File: src/rtl/gpio_bank.sv
// -----------------------------------------------------------------------------
// gpio_bank
//   Parametrised bidirectional GPIO bank on the core register bus.
//   Each pin has output data, a direction bit, a 2-flop input synchroniser,
//   atomic set/clear writes and an edge-triggered interrupt with sticky
//   write-1-to-clear status.
//
// Optional build macro:
//   GPIO_DEBOUNCE_EN - adds a per-pin stability filter of DEB_CYCLES cycles
//                      between the synchroniser and the IN / edge-detect path.
//
// Parameters:
//   WIDTH      - number of pins (1..32)
//   DEB_CYCLES - debounce window in clk cycles (>=2, debounce build only)
//
// Ports:
//   clk      in   1      system clock, rising edge
//   rst_n    in   1      asynchronous active-low reset
//   we       in   1      register write strobe
//   addr     in   3      register select
//   wdata    in   WIDTH  write data
//   rdata    out  WIDTH  read data (combinational)
//   gpio_in  in   WIDTH  asynchronous pad inputs
//   gpio_out out  WIDTH  pad output data
//   gpio_oe  out  WIDTH  pad output enable, 1 = drive
//   irq      out  1      level interrupt, |(IRQ_STAT & IRQ_EN)
//
// Register map: 0 OUT rw | 1 DIR rw | 2 IN ro | 3 SET wo | 4 CLR wo |
//               5 IRQ_EN rw | 6 IRQ_EDGE rw (1=rising) | 7 IRQ_STAT rw1c
// -----------------------------------------------------------------------------
module gpio_bank #(
    parameter int WIDTH      = 8,
    parameter int DEB_CYCLES = 4
) (
    input  logic             clk,
    input  logic             rst_n,
    input  logic             we,
    input  logic [2:0]       addr,
    input  logic [WIDTH-1:0] wdata,
    output logic [WIDTH-1:0] rdata,
    input  logic [WIDTH-1:0] gpio_in,
    output logic [WIDTH-1:0] gpio_out,
    output logic [WIDTH-1:0] gpio_oe,
    output logic             irq
);

    if (WIDTH < 1 || WIDTH > 32) begin : g_bad_width
        $fatal(1, "gpio_bank: WIDTH must be 1..32");
    end
    if (DEB_CYCLES < 2) begin : g_bad_deb
        $fatal(1, "gpio_bank: DEB_CYCLES must be >= 2");
    end

    typedef enum logic [2:0] {
        A_OUT      = 3'd0,
        A_DIR      = 3'd1,
        A_IN       = 3'd2,
        A_SET      = 3'd3,
        A_CLR      = 3'd4,
        A_IRQ_EN   = 3'd5,
        A_IRQ_EDGE = 3'd6,
        A_IRQ_STAT = 3'd7
    } addr_e;

    logic [WIDTH-1:0] r_out;
    logic [WIDTH-1:0] r_dir;
    logic [WIDTH-1:0] r_irq_en;
    logic [WIDTH-1:0] r_irq_edge;
    logic [WIDTH-1:0] r_irq_stat;
    logic [WIDTH-1:0] r_sync1;
    logic [WIDTH-1:0] r_sync2;
    logic [WIDTH-1:0] r_prev;

    logic [WIDTH-1:0] w_filt;
    logic [WIDTH-1:0] w_evt;
    logic [WIDTH-1:0] w_stat_clr;

    // Control registers. SET/CLR are read-modify-write on OUT so software can
    // flip single pins without a racy read-then-write sequence.
    always_ff @(posedge clk or negedge rst_n) begin
        if (!rst_n) begin
            r_out      <= '0;
            r_dir      <= '0;
            r_irq_en   <= '0;
            r_irq_edge <= '0;
        end else if (we) begin
            // NOTE: non-blocking assignments keep every flop sampling the
            // pre-edge values, so order of statements never matters here.
            unique case (addr_e'(addr))
                A_OUT:      r_out      <= wdata;
                A_DIR:      r_dir      <= wdata;
                A_SET:      r_out      <= r_out | wdata;
                A_CLR:      r_out      <= r_out & ~wdata;
                A_IRQ_EN:   r_irq_en   <= wdata;
                A_IRQ_EDGE: r_irq_edge <= wdata;
                default:    ;   // IN is read-only, IRQ_STAT handled below
            endcase
        end
    end

    // Two-flop synchroniser plus the previous filtered sample for edge detect.
    always_ff @(posedge clk or negedge rst_n) begin
        if (!rst_n) begin
            r_sync1 <= '0;
            r_sync2 <= '0;
            r_prev  <= '0;
        end else begin
            r_sync1 <= gpio_in;
            r_sync2 <= r_sync1;
            r_prev  <= w_filt;
        end
    end

`ifdef GPIO_DEBOUNCE_EN
    localparam int CNT_W = $clog2(DEB_CYCLES + 1);

    logic [WIDTH-1:0] r_deb;
    logic [CNT_W-1:0] r_cnt [WIDTH];

    // A pin's debounced value only follows sync2 after it has disagreed for
    // DEB_CYCLES consecutive cycles; any agreement restarts the count.
    always_ff @(posedge clk or negedge rst_n) begin
        if (!rst_n) begin
            r_deb <= '0;
            for (int i = 0; i < WIDTH; i++) r_cnt[i] <= '0;
        end else begin
            for (int i = 0; i < WIDTH; i++) begin
                if (r_sync2[i] == r_deb[i]) begin
                    r_cnt[i] <= '0;
                end else if (r_cnt[i] == CNT_W'(DEB_CYCLES - 1)) begin
                    r_deb[i] <= r_sync2[i];
                    r_cnt[i] <= '0;
                end else begin
                    r_cnt[i] <= r_cnt[i] + CNT_W'(1);
                end
            end
        end
    end

    assign w_filt = r_deb;
`else
    assign w_filt = r_sync2;
`endif

    // Edge detection ignores IRQ_EN and DIR: the enable only masks irq, and
    // driven pins are seen through the pad loopback like any other input.
    assign w_evt = ( r_irq_edge & w_filt & ~r_prev)
                 | (~r_irq_edge & ~w_filt & r_prev);

    assign w_stat_clr = (we && addr_e'(addr) == A_IRQ_STAT) ? wdata : '0;

    // A new event in the same cycle as a W1C on that bit wins, so no edge is lost.
    always_ff @(posedge clk or negedge rst_n) begin
        if (!rst_n) r_irq_stat <= '0;
        else        r_irq_stat <= (r_irq_stat & ~w_stat_clr) | w_evt;
    end

    always_comb begin
        // NOTE: default assignment first so every path drives rdata and no
        // latch is inferred for the write-only addresses.
        rdata = '0;
        unique case (addr_e'(addr))
            A_OUT:      rdata = r_out;
            A_DIR:      rdata = r_dir;
            A_IN:       rdata = w_filt;
            A_IRQ_EN:   rdata = r_irq_en;
            A_IRQ_EDGE: rdata = r_irq_edge;
            A_IRQ_STAT: rdata = r_irq_stat;
            default:    rdata = '0;
        endcase
    end

    assign gpio_out = r_out;
    assign gpio_oe  = r_dir;
    assign irq      = |(r_irq_stat & r_irq_en);

endmodule
File: config.mk
export PLATFORM = asap7
export DESIGN_NAME = gpio_bank
export DESIGN_NICKNAME = d
export VERILOG_FILES = /design/src/rtl/gpio_bank.sv
export SDC_FILE = /design/constraint.sdc
export NUM_CORES = 1
export LEC_CHECK = 0
export BUFFER_PORTS_ARGS = -buffer_cell BUFx2_ASAP7_75t_R
export CORE_AREA = 1 1 10 10.2
export CORNER = BC
export CTS_CLUSTER_DIAMETER = 8
export DETAILED_ROUTE_END_ITERATION = 6
export DIE_AREA = 0 0 11 11.2
export PLACE_DENSITY_LB_ADDON = 0.12
export SYNTH_ARGS = -nofsm -noshare
export SYNTH_HDL_FRONTEND = slang
export SYNTH_SLANG_ARGS = --single-unit
File: constraint.sdc
# times in ps, capacitances in fF
create_clock -name clk -period 390 [get_ports clk]
set_input_delay 78 -clock clk [delete_from_list [all_inputs] [get_ports clk]]
set_output_delay 78 -clock clk [all_outputs]
set_load 2 [all_outputs]
File: asap7_excerpts/config.mk
# Excerpt of asap7/config.mk
# A value set with ?= is a default, which the design's own settings replace.
export DONT_USE_CELLS          = *x1p*_ASAP7* *xp*_ASAP7*
export DONT_USE_CELLS          += SDF* ICG*
export MIN_ROUTING_LAYER       ?= M2
export MIN_CLK_ROUTING_LAYER   ?= M4
export MAX_ROUTING_LAYER       ?= M7
File: asap7_excerpts/tech.lef
# Excerpt of asap7/lef/asap7_tech_1x_201209.lef
LAYER M2
  TYPE ROUTING ;
  DIRECTION HORIZONTAL ;
  WIDTH 0.018 ;
  PITCH 0.045 0.036 ;
END M2
LAYER M3
  TYPE ROUTING ;
  DIRECTION VERTICAL ;
  PITCH 0.036 ;
  WIDTH 0.018 ;
END M3
LAYER M4
  TYPE ROUTING ;
  DIRECTION HORIZONTAL ;
  PITCH 0.048 ;
  WIDTH 0.024 ;
END M4
LAYER M5
  TYPE ROUTING ;
  DIRECTION VERTICAL ;
  PITCH 0.048 ;
  WIDTH 0.024 ;
END M5
LAYER M6
  TYPE ROUTING ;
  DIRECTION HORIZONTAL ;
  PITCH 0.064 ;
  WIDTH 0.032 ;
END M6
LAYER M7
  TYPE ROUTING ;
  DIRECTION VERTICAL ;
  PITCH 0.064 ;
  WIDTH 0.032 ;
  TYPE ROUTING ;
  DIRECTION VERTICAL ;
END M7
# Excerpt of asap7/lef/asap7sc7p5t_28_R_1x_220121a.lef
SITE asap7sc7p5t
  CLASS CORE ;
  SIZE 0.054 BY 0.270 ;
END asap7sc7p5t
File: asap7_excerpts/setRC.tcl
# Excerpt of asap7/setRC.tcl
# Resistance in kohm and capacitance in fF, per um of wire. Final timing uses extracted values instead.
set_layer_rc -layer M2 -resistance 4.62311E-02 -capacitance 1.84542E-01
set_layer_rc -layer M3 -resistance 3.63251E-02 -capacitance 1.53955E-01
set_layer_rc -layer M4 -resistance 2.03083E-02 -capacitance 1.89434E-01
set_layer_rc -layer M5 -resistance 1.93005E-02 -capacitance 1.71593E-01
set_layer_rc -layer M6 -resistance 1.18619E-02 -capacitance 1.76146E-01
set_layer_rc -layer M7 -resistance 1.25311E-02 -capacitance 1.47030E-01
set_wire_rc -signal -resistance 3.23151E-02 -capacitance 1.73323E-01
set_wire_rc -clock -resistance 5.13971E-02 -capacitance 1.44549E-01
File: asap7_excerpts/cells.lib
/* Parts of the Liberty data used for synthesis and timing (excerpt, values as in the source).
   Cells: for some kinds of gate, the type with the most total area after synthesis of run 1. Some
   cells of the worst setup path after synthesis of run 1 are included. Some of that path's arcs
   have their delay table, with only the index points near the path's slews and loads. Of an arc's
   conditions, only those that set its delay on the path are kept. Units and nominal conditions, the
   same in each file, are given once. Everything else is left out. */
/* asap7/lib/NLDM/asap7sc7p5t_AO_RVT_FF_nldm_211120.lib.gz */
library (asap7sc7p5t_AO_RVT_FF_nldm_211120) {
  delay_model : table_lookup;
  capacitive_load_unit (1,ff);
  leakage_power_unit : "1pW";
  time_unit : "1ps";
  voltage_unit : "1V";
  nom_temperature : 0;
  nom_voltage : 0.77;
  operating_conditions (PVT_0P77V_0C) {
    process : 1;
    temperature : 0;
    voltage : 0.77;
  }
  lu_table_template (delay_template_7x7_x1) {
    variable_1 : input_net_transition;
    variable_2 : total_output_net_capacitance;
  }
  cell (AO21x1_ASAP7_75t_R) {
    area : 0.08748;
    leakage_power () {
      value : 82.0151;
    }
    pin (Y) {
      direction : output;
      function : "(A1 * A2) + (B)";
    }
    pin (A1) {
      direction : input;
      capacitance : 0.620008;
    }
    pin (A2) {
      direction : input;
      capacitance : 0.634173;
    }
    pin (B) {
      direction : input;
      capacitance : 0.634463;
    }
  }
  cell (AO222x2_ASAP7_75t_R) {
    area : 0.17496;
    pin (Y) {
      direction : output;
      function : "(A1 * A2) + (B1 * B2) + (C1 * C2)";
      timing () {
        related_pin : "A2";
        timing_sense : positive_unate;
        timing_type : combinational;
        when : "(A1 * B1 * !B2 * C1 * !C2)";
        cell_fall (delay_template_7x7_x1) {
          index_1 ("10, 20");
          index_2 ("1.44, 2.88, 5.76");
          values ( \
            "32.3345, 35.4821, 40.4612", \
            "34.1767, 37.3149, 42.3133" \
          );
        }
      }
    }
    pin (A1) {
      direction : input;
      capacitance : 0.612009;
    }
    pin (A2) {
      direction : input;
      capacitance : 0.577875;
    }
    pin (B1) {
      direction : input;
      capacitance : 0.608173;
    }
    pin (B2) {
      direction : input;
      capacitance : 0.561761;
    }
    pin (C1) {
      direction : input;
      capacitance : 0.652363;
    }
    pin (C2) {
      direction : input;
      capacitance : 0.609353;
    }
  }
}
/* asap7/lib/NLDM/asap7sc7p5t_INVBUF_RVT_FF_nldm_220122.lib.gz */
library (asap7sc7p5t_INVBUF_RVT_FF_nldm_211120) {
  lu_table_template (delay_template_7x7_x1) {
    variable_1 : input_net_transition;
    variable_2 : total_output_net_capacitance;
  }
  cell (BUFx6f_ASAP7_75t_R) {
    area : 0.1458;
    pin (Y) {
      direction : output;
      function : "A";
      timing () {
        related_pin : "A";
        timing_sense : positive_unate;
        timing_type : combinational;
        cell_rise (delay_template_7x7_x1) {
          index_1 ("5, 10");
          index_2 ("5.76, 11.52");
          values ( \
            "12.8783, 15.8158", \
            "14.4453, 17.3573" \
          );
        }
      }
    }
    pin (A) {
      direction : input;
      capacitance : 1.33316;
    }
  }
  cell (INVx5_ASAP7_75t_R) {
    area : 0.10206;
    pin (Y) {
      direction : output;
      function : "!A";
      timing () {
        related_pin : "A";
        timing_sense : negative_unate;
        timing_type : combinational;
        cell_fall (delay_template_7x7_x1) {
          index_1 ("10, 20");
          index_2 ("2.88, 5.76, 11.52");
          values ( \
            "5.29277, 7.09776, 9.98421", \
            "6.59726, 9.01964, 12.7441" \
          );
        }
      }
    }
    pin (A) {
      direction : input;
      capacitance : 3.22842;
    }
  }
}
/* asap7/lib/NLDM/asap7sc7p5t_OA_RVT_FF_nldm_211120.lib.gz */
library (asap7sc7p5t_OA_RVT_FF_nldm_211120) {
  lu_table_template (delay_template_7x7_x1) {
    variable_1 : input_net_transition;
    variable_2 : total_output_net_capacitance;
  }
  cell (OAI22x1_ASAP7_75t_R) {
    area : 0.1458;
    pin (Y) {
      direction : output;
      function : "(!A1 * !A2) + (!B1 * !B2)";
      timing () {
        related_pin : "B1";
        timing_sense : negative_unate;
        timing_type : combinational;
        when : "(A1 * !A2 * !B2)";
        cell_fall (delay_template_7x7_x1) {
          index_1 ("20, 40");
          index_2 ("0.72, 1.44, 2.88");
          values ( \
            "10.0124, 11.6986, 14.8424", \
            "12.1922, 14.174, 17.8559" \
          );
        }
      }
    }
    pin (A1) {
      direction : input;
      capacitance : 1.19764;
    }
    pin (A2) {
      direction : input;
      capacitance : 1.33519;
    }
    pin (B1) {
      direction : input;
      capacitance : 1.10439;
    }
    pin (B2) {
      direction : input;
      capacitance : 1.24926;
    }
  }
}
/* asap7/lib/NLDM/asap7sc7p5t_SIMPLE_RVT_FF_nldm_211120.lib.gz */
library (asap7sc7p5t_SIMPLE_RVT_FF_nldm_250407) {
  lu_table_template (delay_template_7x7) {
    variable_1 : input_net_transition;
    variable_2 : total_output_net_capacitance;
  }
  cell (NAND2x1_ASAP7_75t_R) {
    area : 0.08748;
    cell_leakage_power : 73.0228;
    leakage_power () {
      value : 73.0228;
    }
    pin (Y) {
      direction : output;
      function : "(!A) + (!B)";
      timing () {
        related_pin : "B";
        timing_sense : negative_unate;
        timing_type : combinational;
        cell_rise (delay_template_7x7) {
          index_1 ("5, 10");
          index_2 ("2.88, 5.76");
          values ( \
            "12.2772, 19.9626", \
            "13.8902, 21.6295" \
          );
        }
      }
    }
    pin (A) {
      direction : input;
      capacitance : 1.07898;
    }
    pin (B) {
      direction : input;
      capacitance : 1.08055;
    }
  }
}
/* asap7/lib/NLDM/asap7sc7p5t_SEQ_RVT_FF_nldm_220123.lib */
library (asap7sc7p5t_SEQ_RVT_FF_nldm_220123) {
  cell (DFFASRHQNx1_ASAP7_75t_R) {
    area : 0.37908;
    leakage_power () {
      value : 190.671;
    }
    pin (QN) {
      direction : output;
      function : "IQN";
    }
    pin (CLK) {
      direction : input;
      capacitance : 0.503152;
    }
    pin (D) {
      direction : input;
      capacitance : 0.623429;
    }
    pin (RESETN) {
      direction : input;
      capacitance : 0.802909;
    }
    pin (SETN) {
      direction : input;
      capacitance : 1.16446;
    }
    ff (IQN,IQNN) {
      clear : "!SETN";
      clocked_on : "CLK";
      next_state : "!D";
      preset : "!RESETN";
    }
  }
}
Cells and area after synthesis of run 1, for the excerpt's cell types
cells by type
  library cell                   number  area of all instances (um2)
  DFFASRHQNx1                    64      24.261
  NAND2x1                        35      3.062
  AO21x1                         31      2.712
  AO222x2                        9       1.575
  OAI22x1                        9       1.312
  BUFx6f                         4       0.583
  INVx5                          1       0.102
  types not in the excerpt (26)  161     13.632
  total                          314     47.239

Worst setup path after synthesis of run 1, arc by arc
OpenSTA, ideal clock, no wires.

start of the path
  kind = in2out
  arrival at the input port = 78.0 ps

arcs
  library cell  arc      edge in and out  input slew (ps)  fanout  output load (fF)  cell delay (ps)
  BUFx6f        A -> Y   rise -> rise     0.0              9       10.01             13.5
  INVx5         A -> Y   rise -> fall     13.4             5       4.03              6.5
  BUFx6f        A -> Y   fall -> fall     7.6              10      7.61              15.0
  NAND2x1       B -> Y   fall -> rise     9.9              5       4.54              18.3
  OAI22x1       B1 -> Y  rise -> fall     33.6             1       0.58              11.1
  AO222x2       A2 -> Y  fall -> fall     13.7             1       2.00              34.2

at the end point
  data arrival time = 176.7 ps
  required time = 312.0 ps
  path slack = 135.3 ps

==> results of run 1 <==
## layer usage
| metal | up-vias | global-route usage, % | share of wire (%) |
|---|---|---|---|
| M1 | 1215 | - | - |
| M2 | 1858 | 22.0 | 36 |
| M3 | 228 | 19.1 | 50 |
| M4 | 35 | 2.50 | 10 |
| M5 | 0 | 3.40 | 3.5 |
| M6 | 0 | 0 | 0 |
| M7 | - | 0 | 0 |
## report_power, final
group          internal, mW  switching, mW
sequential            0.249         0.0324
combinational        0.0735         0.0738
clock                0.0850         0.0936
## Yosys cell counts (2+ instances only)
cell         count
AND4x1           3
OAI21x1          8
OA33x2           2
AND2x2           8
BUFx3            5
OAI22x1          9
AO222x2          9
OR4x1            4
OA222x2          3
AO21x1          31
OR3x1           13
AO221x1          2
INVx2            9
OA21x2          13
OR2x2            5
BUFx2            3
NOR2x1           5
DFFASRHQNx1     64
BUFx12f          2
INVx1           51
NAND2x1         35
BUFx6f           4
OA211x2         15
AOI21x1          2
## critical path: stages
cell and delay (ps):
BUFx2 34, OR2x2 37, OR3x1 22, OA211x2 27, NAND2x1 11, BUFx2 16
## worst min-delay path by stage
| stage | start | to | slack [ps] | cells after the start |
|---|---|---|---|---|
| global placement | r_sync1[1]$_DFF_PN0_ | r_sync2[1]$_DFF_PN0_ | 31 | 1 |
| floorplan | r_sync1[0]$_DFF_PN0_ | r_sync2[0]$_DFF_PN0_ | 31 | 1 |
| CTS | gpio_in[6] | r_sync1[6]$_DFF_PN0_ | 27 | 1 |
| finish | gpio_in[6] | r_sync1[6]$_DFF_PN0_ | 28 | 1 |
| global route | gpio_in[6] | r_sync1[6]$_DFF_PN0_ | 24 | 1 |
| detailed placement | r_sync1[1]$_DFF_PN0_ | r_sync2[1]$_DFF_PN0_ | 31 | 1 |
## layout make-up
class                      count  area share (%)
multi-input combinational    173            33.0
sequential                    64            44.0
timing repair buffer          47            6.24
tie                           64            5.08
clock inverter                 3           0.476
tap                           66            3.49
inverter                      61            5.19
clock buffer                  13            2.49
## through the flow
| stage | hold WS [ps] | area [um^2] | setup WS (ps) |
|---|---|---|---|
| 3_5_place_dp | 31.1 | 53.5 | 80.8 |
| 2_1_floorplan | 30.8 | 50.0 | 135 |
| 6_report | 27.6 | 55.1 | 78.0 |
| 4_1_cts | 26.6 | 55.1 | 80.6 |
| 5_1_grt | 24.1 | 55.1 | 75.1 |
| 3_3_place_gp | 30.9 | 53.5 | 82.9 |
## kinds of logic (layout without fill, tap and decap cells)
kind of cell	Yosys count	after routing
AO/OA/AOI/OAI	97	97
buffers and inverters	76	124
flip-flops	64	64
AND/OR/NAND/NOR	76	76
other	1	64
## state kept, by name (all words and copies together) (netlist names)
name,flops
r_irq_en,8
r_sync2,8
r_irq_stat,8
r_sync1,8
r_irq_edge,8
gpio_oe,8
gpio_out,8
r_prev,8
==> flow_metrics.tcl, run 1 <==
set metrics [dict create \
    rr_endpoint "r_irq_stat[2]$_DFF_PN0_" \
    ys_seq_area_share_pct 51.4 \
    startpoint_type "input port" \
    worstSetupPathType "in -> out" \
    leakagePower_nw 25.4 \
    most-common-layout-cells "64 x DFFASRHQNx1, 64 x TIEHIx1, 56 x BUFx2" \
    synth_cells 314 \
    r2r_setup_slack_ps 259 \
    timing.fmax_mhz 3210 \
    wire_per_inst_um 1.91 \
    num_rows 33 \
    layout.cells.non_filler 491 \
    final-seq-area_um2 24.3 \
    clockBufferDepth 2 \
    drc 0 \
    grt_max_degree 65 \
    ys_warn_count 1 \
    cts.repair.resized 0 \
    synth_top_area_share_pct 51.4 \
    cts.hold.buffers_added 0 \
    fp.dieW_um 11 \
    die-area_um2 123 \
    min_path_type "in -> reg" \
    synthTopCellsByArea "DFFASRHQNx1 51%, NAND2x1 6.5%, AO21x1 5.7%" \
    synthAdderAreaFrac_pct 0 \
    multi_input_area_um2 18.2 \
    fin_crit_ps 312 \
    hpwlAfterDp_um 654 \
    mappedNetlistArea_um2 47.2 \
    syn2layout_area_growth_pct 16.7 \
    timing.critical_path.from "addr[2]" \
    fin_crit_sh_pct 80.0 \
    worstRegToRegCells 4 \
    endpoint "rdata[1]" \
    rsz0062_at_grt "no" \
    start_util_pct 59.1 \
    crit_arrival_ps 234 \
    ys_seq_elements 64 \
    relSlewSlack_pct 26.7 \
    dpl.cell_count 475 \
    vias_per_cell 6.79 \
    h-tree-depth 3 \
    insertion_delay_ps 46 \
    firstDrtPassIters 4 \
    fp.dieH_um 11.2 \
    power_density_mw_per_mm2 11000 \
    finalHoldViolCount 0 \
    io_pins 47 \
    r2r_start "r_sync2[2]$_DFF_PN0_" \
    maxSlewViolCount 0 \
    grt-ovfl-total 0 \
    cts_buffers 9 \
    ant_nets 0 \
    n_antenna_cell 0 \
    wl_um 936 \
    fin_util_pct 69.0 \
    syn_area_per_cell_um2 0.150 \
    clk_pin_slew_ps 25 \
    synth_simple_gate_area_share_pct 14.5 \
    cts_num_sinks 64 \
    wl_m3_um 468 \
    cts_tree "built" \
    grt_first_pass_wirelength_um 1470 \
    dr_wl_m4_um 97 \
    vdd_ir_drop_max_uv 2430 \
    drt_iter0_markers 132 \
    layout-drive-gt1-share_pct 30.8 \
    finalPower_uw 607 \
    setup_violations 0 \
    synth_ff_type "DFFASRHQNx1" \
    ys_async_sr_fraction_pct 100 \
    worst_setup_path_end_kind "output port" \
    clockRootBuffer "BUFx2" \
    finalClockSkew_ps 3.77 \
    synth.largest_area_cell "DFFASRHQNx1" \
    final.setup.tns_ps 0 \
    critical_path_required_ps 312 \
    synth_cell_types 33 \
    core_um2 79.9 \
    synth_xor_area_share_pct 0 \
    maxCapViolations 0 \
    worstPathMaxFanout 26 \
    grtUsageTotal_pct 9.57 \
    grt_pass1_vias 3031 \
    wl_m2_um 336 \
    status "completed" \
    num_vias 3336 \
    port_buffers 46 \
    place.gp.congestion 0.588 \
    synth_comb_area_leader "compound AO/OA/AOI/OAI gates" \
    tightest_slew_ps 234 \
    final_nets 442 \
    synth_compound_area_share_pct 24.0 \
    fill_cells 462 \
    cts_setup_buffers 0 \
]
(Power assumes the default switching activity.)
==> run 2, diff against run 1 <==
CORE_AREA = 1 1 10.2 10.4   (was 1 1 10 10.2)
DIE_AREA = 0 0 11.2 11.4   (was 0 0 11 11.2)
clock period = 310 ps   (was 390 ps; I/O delays follow)
==> run 2 against run 1 <==
- register-to-register slack lost 79 ps
- final area is 0.77% higher
- cell count up 0.61%
- routed wire length increased by 0.75%
- global-route usage fell by 0.055 points
- sequential power grew 26%
- largest power group unchanged
- critical path depth unchanged
- largest cell class unchanged
==> flow_metrics.tcl, run 2 (synthesis gave the netlist of run 1 again) <==
set metrics [dict create \
    fp.dieH_um 11.4 \
    cts_num_sinks 64 \
    port_buffers 46 \
    tightest_slew_ps 128 \
    cp_common_cell "BUFx2" \
    maxCapViolations 0 \
    h-tree-depth 3 \
    wire_per_inst_um 1.91 \
    rsz0062_at_grt "no" \
    maxSlewViolCount 0 \
    dr_wl_m4_um 109 \
    leakagePower_nw 25.8 \
    slowest_delay_ps 37 \
    relSlewSlack_pct 59.9 \
    vdd_ir_drop_max_uv 3470 \
    clockBufferDepth 2 \
    cp_cell_sequence "BUFx2, INVx1, NAND2x1, OAI22x1, AO222x2, BUFx2" \
    worst_setup_path_end_kind "output port" \
    fin_crit_sh_pct 93.6 \
    start_util_pct 56.4 \
    final_nets 445 \
    core_um2 83.8 \
    grt_first_pass_wirelength_um 1540 \
    die-area_um2 128 \
    num_vias 3335 \
    setup_violations 0 \
    worstSetupPathType "in -> out" \
    wl_m3_um 463 \
    startpoint_type "input port" \
    final.setup.tns_ps 0 \
    clockRootBuffer "BUFx2" \
    cts.repair.resized 0 \
    cts_setup_buffers 0 \
    grtUsageTotal_pct 9.52 \
    fin_util_pct 66.3 \
    cts_buffers 9 \
    place.gp.congestion 0.578 \
    grt_max_degree 34 \
    critPathSlowestCell "INVx1" \
    worstPathMaxFanout 16 \
    min_path_type "in -> reg" \
    timing.fmax_mhz 3450 \
    cts_tree "built" \
    hpwlAfterDp_um 684 \
    fp.dieW_um 11.2 \
    ant_nets 0 \
    grt_pass1_vias 3077 \
    cts.hold.buffers_added 0 \
    finalPower_uw 766 \
    drt_iter0_markers 84 \
    finalHoldViolCount 0 \
    finalClockSkew_ps 2.98 \
    wl_um 943 \
    fin_crit_ps 290 \
    grt-ovfl-total 0 \
    n_antenna_cell 0 \
    most-common-layout-cells "64 x DFFASRHQNx1, 64 x TIEHIx1, 55 x BUFx2" \
    drc 0 \
    insertion_delay_ps 45 \
    worst-path-buf-inv 3 \
    layout-drive-gt1-share_pct 31.0 \
    clk_pin_slew_ps 23 \
    status "completed" \
    firstDrtPassIters 5 \
    io_pins 47 \
    num_rows 34 \
    critical_path_required_ps 248 \
    crit_arrival_ps 228 \
    wl_m2_um 339 \
    path_delay_family "buffers and inverters" \
    syn2layout_area_growth_pct 17.6 \
    vias_per_cell 6.75 \
    power_density_mw_per_mm2 13800 \
]
-- run 2: cell types whose count changed in the layout (fill, tap and decap cells not counted), sizes merged --
cell,before,now
BUF,60,63
INV,64,62
-- run 2: final cells by class --
cell class / instances / area (um^2)
Inverter: 61 / 2.86
Tie cell: 64 / 2.80
Clock buffer: 13 / 1.53
Clock inverter: 1 / 0.0875
Sequential cell: 64 / 24.3
Timing Repair Buffer: 50 / 3.82
Multi-Input combinational cell: 173 / 18.2
Tap cell: 68 / 1.98
Fill cell: 510 / 28.2
-- run 2: worst reg2reg max path: stages (launching register included) --
cell and delay [ps]:
DFFASRHQNx1 50, INVx1 15, OR3x1 21, OA211x2 26
INVx2 5
-- run 2: per-layer routing --
metal | part of all wire [%] | GRT usage [%] | vias up
M6 | 0 | 0 | 0
M2 | 36 | 22.9 | 1848
M5 | 3.2 | 2.93 | 0
M4 | 12 | 3.37 | 37
M1 | - | - | 1219
M7 | 0 | 0 | -
M3 | 49 | 17.9 | 231
-- run 2: worst paths after layout --
path | start | end | slack (ps) | cells past startpoint
max reg2reg | r_sync2[0]$_DFF_PN0_ | r_irq_stat[0]$_DFF_PN0_ | 180 | 4
max in group asynchronous | rst_n | r_irq_en[3]$_DFFE_PN0P_ | 214 | 2
max | addr[1] | rdata[3] | 20 | 6
min | gpio_in[6] | r_sync1[6]$_DFF_PN0_ | 13 | 1
min reg2reg | r_sync1[1]$_DFF_PN0_ | r_sync2[1]$_DFF_PN0_ | 30 | 1
min in group asynchronous | rst_n | r_sync2[6]$_DFF_PN0_ | 28 | 1
-- run 2: per-stage QoR --
stage	instance area (um^2)	hold slack (ps)	instances	setup slack (ps)
final	55.5	12.8	494	19.9
after global routing	55.5	9.12	494	14.8
after CTS	55.5	12.1	494	23.0
after detailed placement	53.9	31.2	480	23.5
after global placement	53.9	31.0	480	24.2
after floorplan	50.0	30.8	377	87.3
-- run 2: where the power goes --
group / switching (mW) / internal, mW
clock: 0.107 / 0.120
sequential: 0.0408 / 0.312
combinational: 0.0931 / 0.0940
